<file path="src/rtl/mipi_csi_rx_lane_aligner.sv">
// CSI-2 RX lane deskew: measures per-lane valid skew at packet start
// and re-times every active lane through a tapped delay line.
module mipi_csi_rx_lane_aligner #(
  parameter int ALIGN_DEPTH = 4
) (
  input  logic            clk_i,
  input  logic            reset_n_i,
  input  logic [2:0]      active_lanes_i,
  input  logic [3:0]      data_valid_i,
  input  logic [3:0][7:0] data_i,
  output logic [3:0]      data_valid_o,
  output logic [3:0][7:0] data_o,
  output logic            err_skew_o
);

  localparam int CW = $clog2(ALIGN_DEPTH) + 1;

  localparam logic [1:0] S_IDLE    = 2'd0;
  localparam logic [1:0] S_WAIT    = 2'd1;
  localparam logic [1:0] S_ALIGNED = 2'd2;
  localparam logic [1:0] S_DRAIN   = 2'd3;

  localparam logic [CW-1:0] C_MAX = CW'(ALIGN_DEPTH);
  localparam logic [CW-1:0] C_ERR = CW'(ALIGN_DEPTH - 1);

  logic [1:0]                       r_state;
  logic [1:0]                       w_state_nxt;
  logic [3:0]                       r_mask;
  logic [3:0][ALIGN_DEPTH-1:0][8:0] r_dl;
  logic [3:0][CW-1:0]               r_cnt;
  logic [3:0][CW-1:0]               r_tap;
  logic                             r_err;

  logic [3:0]      w_cfg_mask;
  logic [3:0]      w_mask;
  logic [3:0]      w_act;
  logic            w_any;
  logic            w_all;
  logic            w_hit;
  logic            w_over;
  logic [3:0][8:0] w_tap;
  logic [3:0]      w_tv;
  logic            w_tv_any;
  logic            w_err;
  logic            w_latch;
  logic            w_zero_tap;
  logic            w_clr;
  logic            w_cnt_en;

  always_comb begin
    case (active_lanes_i)
      3'd1:    w_cfg_mask = 4'b1000;
      3'd2:    w_cfg_mask = 4'b1100;
      3'd4:    w_cfg_mask = 4'b1111;
      default: w_cfg_mask = 4'b0000;
    endcase
  end

  // IDLE decides on the live configuration; later states use the latched one
  assign w_mask = (r_state == S_IDLE) ? w_cfg_mask : r_mask;
  assign w_act  = data_valid_i & w_mask;
  assign w_any  = |w_act;
  assign w_all  = w_any && (w_act == w_mask);

  always_comb begin
    w_hit = 1'b0;
    for (int k = 0; k < 4; k++) begin
      if (w_act[k] && (r_cnt[k] >= C_ERR)) w_hit = 1'b1;
    end
  end

  assign w_over = w_hit && (w_act != w_mask);

  always_comb begin
    w_tap = '0;
    for (int k = 0; k < 4; k++) begin
      for (int j = 0; j < ALIGN_DEPTH; j++) begin
        if (r_tap[k] == CW'(j)) w_tap[k] = r_dl[k][j];
      end
    end
  end

  always_comb begin
    for (int k = 0; k < 4; k++) w_tv[k] = w_tap[k][8];
  end

  assign w_tv_any = |(w_tv & r_mask);

  always_comb begin
    w_state_nxt = r_state;
    w_err       = 1'b0;
    w_latch     = 1'b0;
    w_zero_tap  = 1'b0;
    w_clr       = 1'b0;
    unique case (r_state)
      S_IDLE: begin
        if (w_all) begin
          w_state_nxt = S_ALIGNED;
          w_zero_tap  = 1'b1;
        end else if (w_any) begin
          w_state_nxt = S_WAIT;
        end
      end
      S_WAIT: begin
        if (w_all) begin
          w_state_nxt = S_ALIGNED;
          w_latch     = 1'b1;
        end else if (w_over) begin
          w_state_nxt = S_DRAIN;
          w_err       = 1'b1;
        end else if (!w_any) begin
          w_state_nxt = S_IDLE;
          w_clr       = 1'b1;
        end
      end
      S_ALIGNED: begin
        if (!w_tv_any) w_state_nxt = S_IDLE;
      end
      S_DRAIN: begin
        if (data_valid_i == 4'b0000) w_state_nxt = S_IDLE;
      end
      default: w_state_nxt = S_IDLE;
    endcase
  end

  assign w_cnt_en = (r_state == S_IDLE) || (r_state == S_WAIT);

  always_ff @(posedge clk_i or negedge reset_n_i) begin
    if (!reset_n_i) begin
      r_state <= S_IDLE;
      r_mask  <= '0;
      r_dl    <= '0;
      r_cnt   <= '0;
      r_tap   <= '0;
      r_err   <= 1'b0;
    end else begin
      r_state <= w_state_nxt;
      r_err   <= w_err;
      if (r_state == S_IDLE) r_mask <= w_cfg_mask;
      for (int k = 0; k < 4; k++) begin
        r_dl[k][0] <= {data_valid_i[k], data_i[k]};
        for (int j = 1; j < ALIGN_DEPTH; j++) begin
          r_dl[k][j] <= r_dl[k][j-1];
        end
        if (!data_valid_i[k] || w_clr) begin
          r_cnt[k] <= '0;
        end else if (w_cnt_en && (r_cnt[k] != C_MAX)) begin
          r_cnt[k] <= r_cnt[k] + 1'b1;
        end
      end
      if (w_zero_tap) begin
        r_tap <= '0;
      end else if (w_latch) begin
        r_tap <= r_cnt;
      end
    end
  end

  always_comb begin
    data_valid_o = '0;
    data_o       = '0;
    for (int k = 0; k < 4; k++) begin
      if ((r_state == S_ALIGNED) && r_mask[k]) begin
        data_valid_o[k] = w_tap[k][8];
        data_o[k]       = w_tap[k][7:0];
      end
    end
  end

  assign err_skew_o = r_err;

endmodule

</file>
<file path="config.mk">
export PLATFORM = asap7
export DESIGN_NAME = mipi_csi_rx_lane_aligner
export DESIGN_NICKNAME = d
export VERILOG_FILES = /design/src/rtl/mipi_csi_rx_lane_aligner.sv
export SDC_FILE = /design/constraint.sdc
export NUM_CORES = 1
export LEC_CHECK = 0
export BUFFER_PORTS_ARGS = -buffer_cell BUFx2_ASAP7_75t_R
export CORE_UTILIZATION = 25
export CORNER = TC
export CTS_CLUSTER_DIAMETER = 10
export DETAILED_ROUTE_END_ITERATION = 6
export PLACE_DENSITY = 0.53
export SETUP_SLACK_MARGIN = 5.0
export SLEW_MARGIN = 20
export SYNTH_ARGS = -nofsm -noshare
export SYNTH_HDL_FRONTEND = slang
export SYNTH_SLANG_ARGS = --single-unit
</file>
<file path="constraint.sdc">
# times in ps, capacitances in fF
create_clock -name clk_i -period 280 [get_ports clk_i]
set_clock_uncertainty 5 [all_clocks]
set_input_delay 56 -clock clk_i [delete_from_list [all_inputs] [get_ports clk_i]]
set_output_delay 56 -clock clk_i [all_outputs]
set_load 2 [all_outputs]
</file>
After elaboration in Yosys (flattened, before gate mapping) --
Index checks and enable logic that the tools add are counted.
Cells by class: add/sub/neg operators 4, bitwise operators 2, mux-type cells 58, order comparisons 4, reductions and logical operators 37, eq/ne operators 28
Operators with widths (number):
- 2-to-1 mux 9 bit | 16
- 2-to-1 mux 8 bit | 4
- == test 3 x 2 -> 1 bit (second input constant) | 9
- 2-to-1 mux 12 bit | 2
- 2-to-1 mux 3 bit | 8
- 2-to-1 mux 1 bit | 18
- == test 3 x 1 -> 1 bit (second input constant) | 5
- != test 3 bit (second input constant) | 5
- logical AND 1 bit | 14
- 2-to-1 mux 2 bit | 7
- adder 3 x 1 -> 3 bit (second input constant) | 4
- greater-or-equal comparator 3 x 2 -> 1 bit (second input constant) | 4
- zero test 3 bit | 4
- case mux 4 bit (3 select lines) | 1
- nonzero test 2 bit | 5
- AND 4 bit | 2
- case mux 2 bit (4 select lines) | 1
- OR reduction 4 bit | 2
- logical OR 1 bit | 5
- == test 2 bit (second input constant) | 2
- == test 4 bit | 1
- zero test 1 bit | 4
- zero test 4 bit | 1
- 2-to-1 mux 4 bit | 1
- 7 further kinds | 8
Word-level totals: output and inout port bits 37, word-level logic and storage cells 160, bits of input ports 41, bits in registers 175

Logic depth before layout (Yosys ltp) --
Gate-level depths: netlist of run 1.
depth in word-level cells 15, gate-level depth with buffers 9, mapped depth without buffers 7

Worst setup path after synthesis of run 1 --
OpenSTA, ideal clock, no wires.
path kind register -> register, start point register r_tap[4] (netlist bit), end point register r_state[0], clock period less this slack 311.4 ps, setup time 8.3 ps, buffers on the path 0, required time 266.7 ps, arrival 298.1 ps, slack -31.4 ps, cell stages (with the launch flop) 8, path through DFFASRHQNx1 INVx2 AND2x2 OA211x2 OA21x2 OR5x1 OR5x1 OA21x2
Between the ends: longest elaborated chain between the ends 9, elaborated cells on any way between the ends 12, classes of those cells 4 x eq/ne; 4 x mux; 1 x bitwise; 3 x reduce/logical
RTL lines:
- start: declaration | line 31 | logic [3:0][CW-1:0] r_tap;
- start signal: assignment | line 154 | r_tap <= r_cnt;
- zero test 3 bit | line 78 | if (r_tap[k] == CW'(j)) w_tap[k] = r_dl[k][j];
- 2-to-1 mux 9 bit (3 in a row) | line 78
- 2-to-1 mux 9 bit (*) | line 78
- AND 4 bit (*) | line 87 | assign w_tv_any = |(w_tv & r_mask);
- OR reduction 4 bit (*) | line 87
- != test 2 bit (no line) (*)
- AND reduction 4 bit (no line) (*)
- end signal: assignment | line 137 | r_state <= w_state_nxt;
- end: declaration | line 26 | logic [1:0] r_state;
Mark *: on every way between the ends. The rest lies on a longest branch, timed or not. A chain may end at the register's enable or synchronous reset.

==> run summary, run 1 <==
WL/cell - 1.78 µm
# diodes - 0
Data required time of the worst path - 219 ps
Die ar. - 511 µm²
Total Routing Usage GR - 5.60%
Die width - 22.6 µm
DPL Wire Length - 1.50 mm
Register area - 66.3 µm²
Yosys cell types - 36
Avg Inst Size Synth - 0.168 µm²
Final wirelength - 2.27 mm
Synthesized instance count - 630
Failing checks - negative setup slack
Cell breakdown of the critical path - BUFx6f, BUFx12f, NOR2x2, AO21x1, AO32x1, OA21x2, BUFx6f
Largest net degree at the start of global routing - 29
Seq/Total Area, Yosys - 62.6%
IO buf count - 77
Synth Register Bits - 175
Total global routing overflow - 0
Netlist Area Pre-Place - 106 µm²
CTS tree - done
Crit path top cell by count - BUFx6f
Internal - 1.68 mW
Row cnt - 75
Max H-tree Level - 4
Worst setup margin - -99.9 ps
Crit path DAT - 319 ps
Detailed Route Iter0 Violations - 162
Switching share of total power - 36.1%
Post-route minimum period - 380 ps
Slew HR - 58.0%
Nature of the critical path endpoint - output pin
Max clock buf depth - 2
# clock sinks - 175
Crit-path max FO - 6
I/O pin count - 78
Sum of buffers and inverters on the critical path - 3
Leak - 122 nW
GPL Wtd Cong - 0.533
HP Class - input port to register
Maximum VDD drop - 3.83 mV
Initial Util - 25.5%
NetSw - 949 µW
Power per Cell Area - 17,400 mW/mm²
Via density - 5.80
Fill cells - 2,028
Final Hold Fails - 0
First-pass GRT wire length - 3.57 mm
Run status - finished, violations left
Clk Latency, worst-skew pair - 88 ps
Worst path top cell family by delay - compound AO/OA/AOI/OAI gates
Crit Path Class - register to output pin
Final non-filler cell area - 151 µm²
Final ANT Viol Nets - 0
Vias - 7,393
Final Power - 2.63 mW
Die Ht - 22.6 µm
Placed cell areas - 131 µm²
Layout area overhead - 42.6%
RSZ-0062 raised after global routing - true
Core Region - 416 µm²
Drt pass-1 iters - 4
Slew at the pin closest to its max-slew limit - 134 ps
Period utilization - 136%
Vias in the first global route - 7,078
Share of layout cells above drive strength 1 - 42.1%
Multi-input logic area - 32.9 µm²
Post-route setup TNS - -4254 ps
Slowest CP cell - DFFASRHQNx1
YS warnings - 1
Final Setup Violations - 63
Seq pwr share - 27.7%
Clock transition at the registers of the reported paths - 17 ps
CP max stage delay - 77 ps
CTS root buf - BUFx4
Worst hold slack - 9.06 ps
Clk pwr share - 22.0%
Critical path startpoint category - register
Highest clock rate - 2630 MHz
Nets@finish - 1,155
Final slew viol count - 0
Maxcap violations - 0
Drt drc - 0
Final Core Density - 36.4%
Num CTS Buffers - 17
Comb pwr share - 50.3%
-- Yosys cell counts --
master	count	area, µm²
NOR3x1	1	0.160
OAI22x1	14	2.04
AND3x2	2	0.204
OR3x1	8	0.700
AND3x1	39	3.41
AND2x2	19	1.66
OA33x2	1	0.146
NOR2x1	40	3.50
AND4x1	2	0.204
INVx2	5	0.292
NAND2x2	3	0.437
AO21x1	29	2.54
OR5x1	2	0.233
OA211x2	27	3.15
XOR2x1	1	0.175
NAND3x1	1	0.160
OAI21x1	7	0.816
AOI21x1	3	0.350
AO22x1	3	0.394
AO31x2	2	0.467
BUFx3	1	0.0875
OA22x2	1	0.146
DFFASRHQNx1	175	66.3
OR2x2	1	0.0875
AND2x4	4	0.583
AO221x1	7	1.02
OA21x2	38	3.88
AO32x1	21	2.45
INVx3	1	0.0729
XOR2x2	4	0.642
INVx1	124	5.42
BUFx2	12	0.875
BUFx6f	10	1.46
NAND2x1	20	1.75
AOI22x1	1	0.146
TIEHIx1	1	0.0437
-- kinds of logic after synthesis --
family	after synthesis	synth area share, %
flops	175	62.6
compound gates	154	16.5
buf+inv	153	7.74
simple gates	142	12.3
xor+xnor	5	0.770
other cells	1	0.0412
-- power by group through the flow --
stage	Sequential, mW	Combinational, mW	Clock (mW)
after floorplan	0.752	0.760	0
after global placement	0.748	1.07	0
after detailed placement	0.749	1.07	0
after CTS	0.726	1.29	0.593
after global routing	0.732	1.39	0.614
final	0.728	1.32	0.579
-- routing by layer --
layer / track usage [%] / vias up / routed length [µm]
M1: - / 2859 / -
M2: 12.5 / 4213 / 930
M3: 11.5 / 254 / 1160
M4: 1.17 / 65 / 105
M5: 2.17 / 2 / 76
M6: 0 / 0 / 0
M7: 0 / - / 0
-- path summary, 6_finish.rpt --
| path | start | slack [ps] | to | cells after the start |
|---|---|---|---|---|
| worst max register to register | r_tap[3] | -62 | r_state[0] | 9 |
| min in group asynchronous | reset_n_i | 16 | r_dl[44] | 4 |
| worst max-delay path | r_tap[6] | -100 | data_o[20] | 7 |
| worst min register to register | r_dl[119] | 38 | r_dl[128] | 1 |
| worst min-delay path | active_lanes_i[0] | 9 | r_mask[0] | 3 |
| max in group asynchronous | reset_n_i | 143 | r_dl[16] | 5 |
-- tightest hold or removal path: cells and delay by family --
kind / cells / cell delay (ps)
compound gates: 1 / 24
buf+inv: 1 / 18
simple gates: 1 / 18
-- state kept, by name (all words and copies together), names as in the netlist --
register	count
r_dl	144
r_cnt	12
r_tap	12
r_mask	4
r_state	2
err_skew_o	1
-- timing repair --
action | 4_1_cts | 5_1_grt
endpoints found under the hold margin | 81 | 4
setup endpoints to repair | 63 | 63
setup buffers | 25 | 2
cloned | 6 | 3
hold buffers | 103 | 3
pin swaps | 55 | 30
resized for setup | 94 | 31
-- layout make-up --
type | count | share of cell area, %
Sequential cell | 175 | 43.9
Tap cell | 150 | 2.89
Multi-Input combinational cell | 302 | 21.8
Timing Repair Buffer | 313 | 19.4
Inverter | 130 | 3.88
Clock inverter | 11 | 0.694
Tie cell | 175 | 5.06
Clock buffer | 19 | 2.41
-- stage by stage --
step                worst slack (ps)  cells
global route                    -118   1275
detailed placement             -40.3   1106
floorplan                      -30.9    804
finish                         -99.9   1275
global placement               -38.1   1106
CTS                             -108   1269
-- placed cells by master (no fill, tap or decap), types with 4 or more instances in the layout --
master and instances:
DFFASRHQNx1 175, TIEHIx1 175, BUFx2 150, INVx1 124, BUFx3 102, BUFx6f 52
AND3x1 38, OA21x2 38, AO21x1 29, OA211x2 27, NOR2x1 22, AO32x1 21
AND2x2 18, NOR2x2 18, NAND2x1 17, BUFx10 17, OAI22x1 14, OR3x1 8
OAI21x1 7, AO221x1 7, INVx4 7, NAND2x2 6, BUFx12f 6, AND2x4 5
XOR2x2 4
No activity file was read; power rests on OpenSTA's default activity.
==> run 2: changes to the inputs <==
Settings changed: CORE_UTILIZATION 25 to 35, CTS_CLUSTER_SIZE set to 20, PLACE_DENSITY 0.53 to 0.65, RECOVER_POWER set to 50.
==> run 2 against run 1 <==
Against the previous run: the flow still finishes with violations (negative setup slack); core utilization is 14 points higher; largest cell class unchanged; global-route usage increased by 0.98 points; combinational power shrank 5%; non-clock buffer count unchanged; final cell count fell by 1.6%; worst hold slack lost 1.0 ps; first-iteration DRC count increased by 16%; sequential cell count unchanged; sequential share of layout area rose by 0.42 points; worst setup slack gained 4.3 ps; clock-buffer cell count increased by 3.
==> run summary, run 2 (synthesis gave the netlist of run 1 again) <==
Run status - finished, violations left
Failing checks - negative setup slack
Top reg by flops - r_dl
Crit path DAT - 315 ps
Max clock buf depth - 2
CP max stage delay - 70 ps
Nature of the critical path endpoint - output pin
Fin cells - 1,254
I/O pin count - 78
Final Core Density - 50.0%
Largest registers - r_dl x144, r_cnt x12, r_tap x12
Final slew viol count - 0
IO buf count - 77
Slew HR - 7.79%
Via density - 5.91
# diodes - 0
DPL Wire Length - 1.39 mm
Crit-path max FO - 5
Final Hold Fails - 0
Die ar. - 377 µm²
Placed cell areas - 130 µm²
Share of layout cells above drive strength 1 - 41.5%
RSZ-0062 raised after global routing - true
Drt drc - 0
Worst hold slack - 8.05 ps
GPL Wtd Cong - 0.539
Post-route setup TNS - -4038 ps
Die Ht - 19.4 µm
Detailed Route Iter0 Violations - 188
Highest clock rate - 2660 MHz
Power per Cell Area - 17,400 mW/mm²
# clock sinks - 175
GR Util M3 - 13.2%
Post-route minimum period - 376 ps
Largest net degree at the start of global routing - 61
Final Power - 2.60 mW
Worst setup margin - -95.5 ps
Vias in the first global route - 6,863
Cell breakdown of the critical path - INVx3, BUFx6f, NAND2x1, OA211x2, AO221x1, AND2x2, BUFx6f
GRT Max-Usage Layer - M2
Clk Latency, worst-skew pair - 87 ps
Num CTS Buffers - 17
Vias - 7,414
Critical path startpoint category - register
Crit path top cell by count - BUFx6f
Total Routing Usage GR - 6.58%
Leak - 119 nW
CTS root buf - BUFx4
M2 Track Usage GR - 15.2%
Core Region - 300 µm²
Slowest CP cell - DFFASRHQNx1
Dpl ws - -46.5 ps
Slew at the pin closest to its max-slew limit - 295 ps
Initial Util - 35.4%
Grt M4 use - 1.74%
Cells after DPL - 1,089
Clock transition at the registers of the reported paths - 18 ps
Final wirelength - 2.00 mm
Final ANT Viol Nets - 0
Data required time of the worst path - 219 ps
WL/cell - 1.59 µm
CTS tree - done
Max H-tree Level - 4
Nets@finish - 1,154
First-pass GRT wire length - 3.24 mm
Drt pass-1 iters - 4
Layout area overhead - 41.2%
Total global routing overflow - 0
Row cnt - 64
Final non-filler cell area - 150 µm²
Crit Path Class - register to output pin
Max FFs per register - 144
Die width - 19.4 µm
Fill cells - 1,454
Period utilization - 134%
HP Class - input port to register
Final Setup Violations - 63
Maximum VDD drop - 5.66 mV
Most frequent cells in the layout - 175 x DFFASRHQNx1, 175 x TIEHIx1, 152 x BUFx2
Maxcap violations - 0
run 2: layout make-up:
class,instances,area [µm²],area share [%]
Clock buffer,22,4.36,2.91
Tie cell,175,7.65,5.11
Tap cell,128,3.73,2.49
Sequential cell,175,66.3,44.3
Clock inverter,10,1.27,0.847
Inverter,130,5.83,3.89
Timing Repair Buffer,313,28.3,18.9
Multi-Input combinational cell,301,32.3,21.6
run 2: layer usage:
layer / vias up / wire (µm) / share of wire [%]
M4: 71 / 133 / 6.7
M7: - / 0 / 0
M5: 0 / 71 / 3.6
M6: 0 / 0 / 0
M2: 4140 / 784 / 39
M3: 344 / 1010 / 50
M1: 2859 / - / -
run 2: worst paths after layout:
kind / from / end / slack [ps] / cells past startpoint
worst min-delay path: data_valid_i[3] / r_dl[116] / 8 / 3
worst max-delay path: r_tap[0] / data_o[5] / -96 / 7
max in group asynchronous: reset_n_i / r_cnt[10] / 75 / 4
min in group asynchronous: reset_n_i / r_dl[39] / 49 / 3
worst min register to register: r_dl[14] / r_dl[23] / 39 / 1
worst max register to register: r_tap[9] / r_state[0] / -51 / 8
run 2: timing repair:
action	4_1_cts	5_1_grt
setup endpoints to repair	63	63
gates cloned	3	1
resized for setup	77	26
setup buffers	18	8
pin swaps	53	14
hold endpoints to repair	89	0
hold buffers	104	0
run 2: power breakdown:
part,switching (mW),internal (mW),leakage (nW),total [mW]
Combinational,0.583,0.679,80.9,1.26
Clock,0.279,0.338,7.47,0.617
Sequential,0.0485,0.676,30.6,0.725
Total,0.911,1.69,119,2.60
run 2: critical path, delay by kind of cell (launching register included):
family	cells	cell delay, ps
AOI/OAI and AO/OA	2	68
buffers and inverters	3	59
DFF	1	70
and+or+nand+nor	2	30
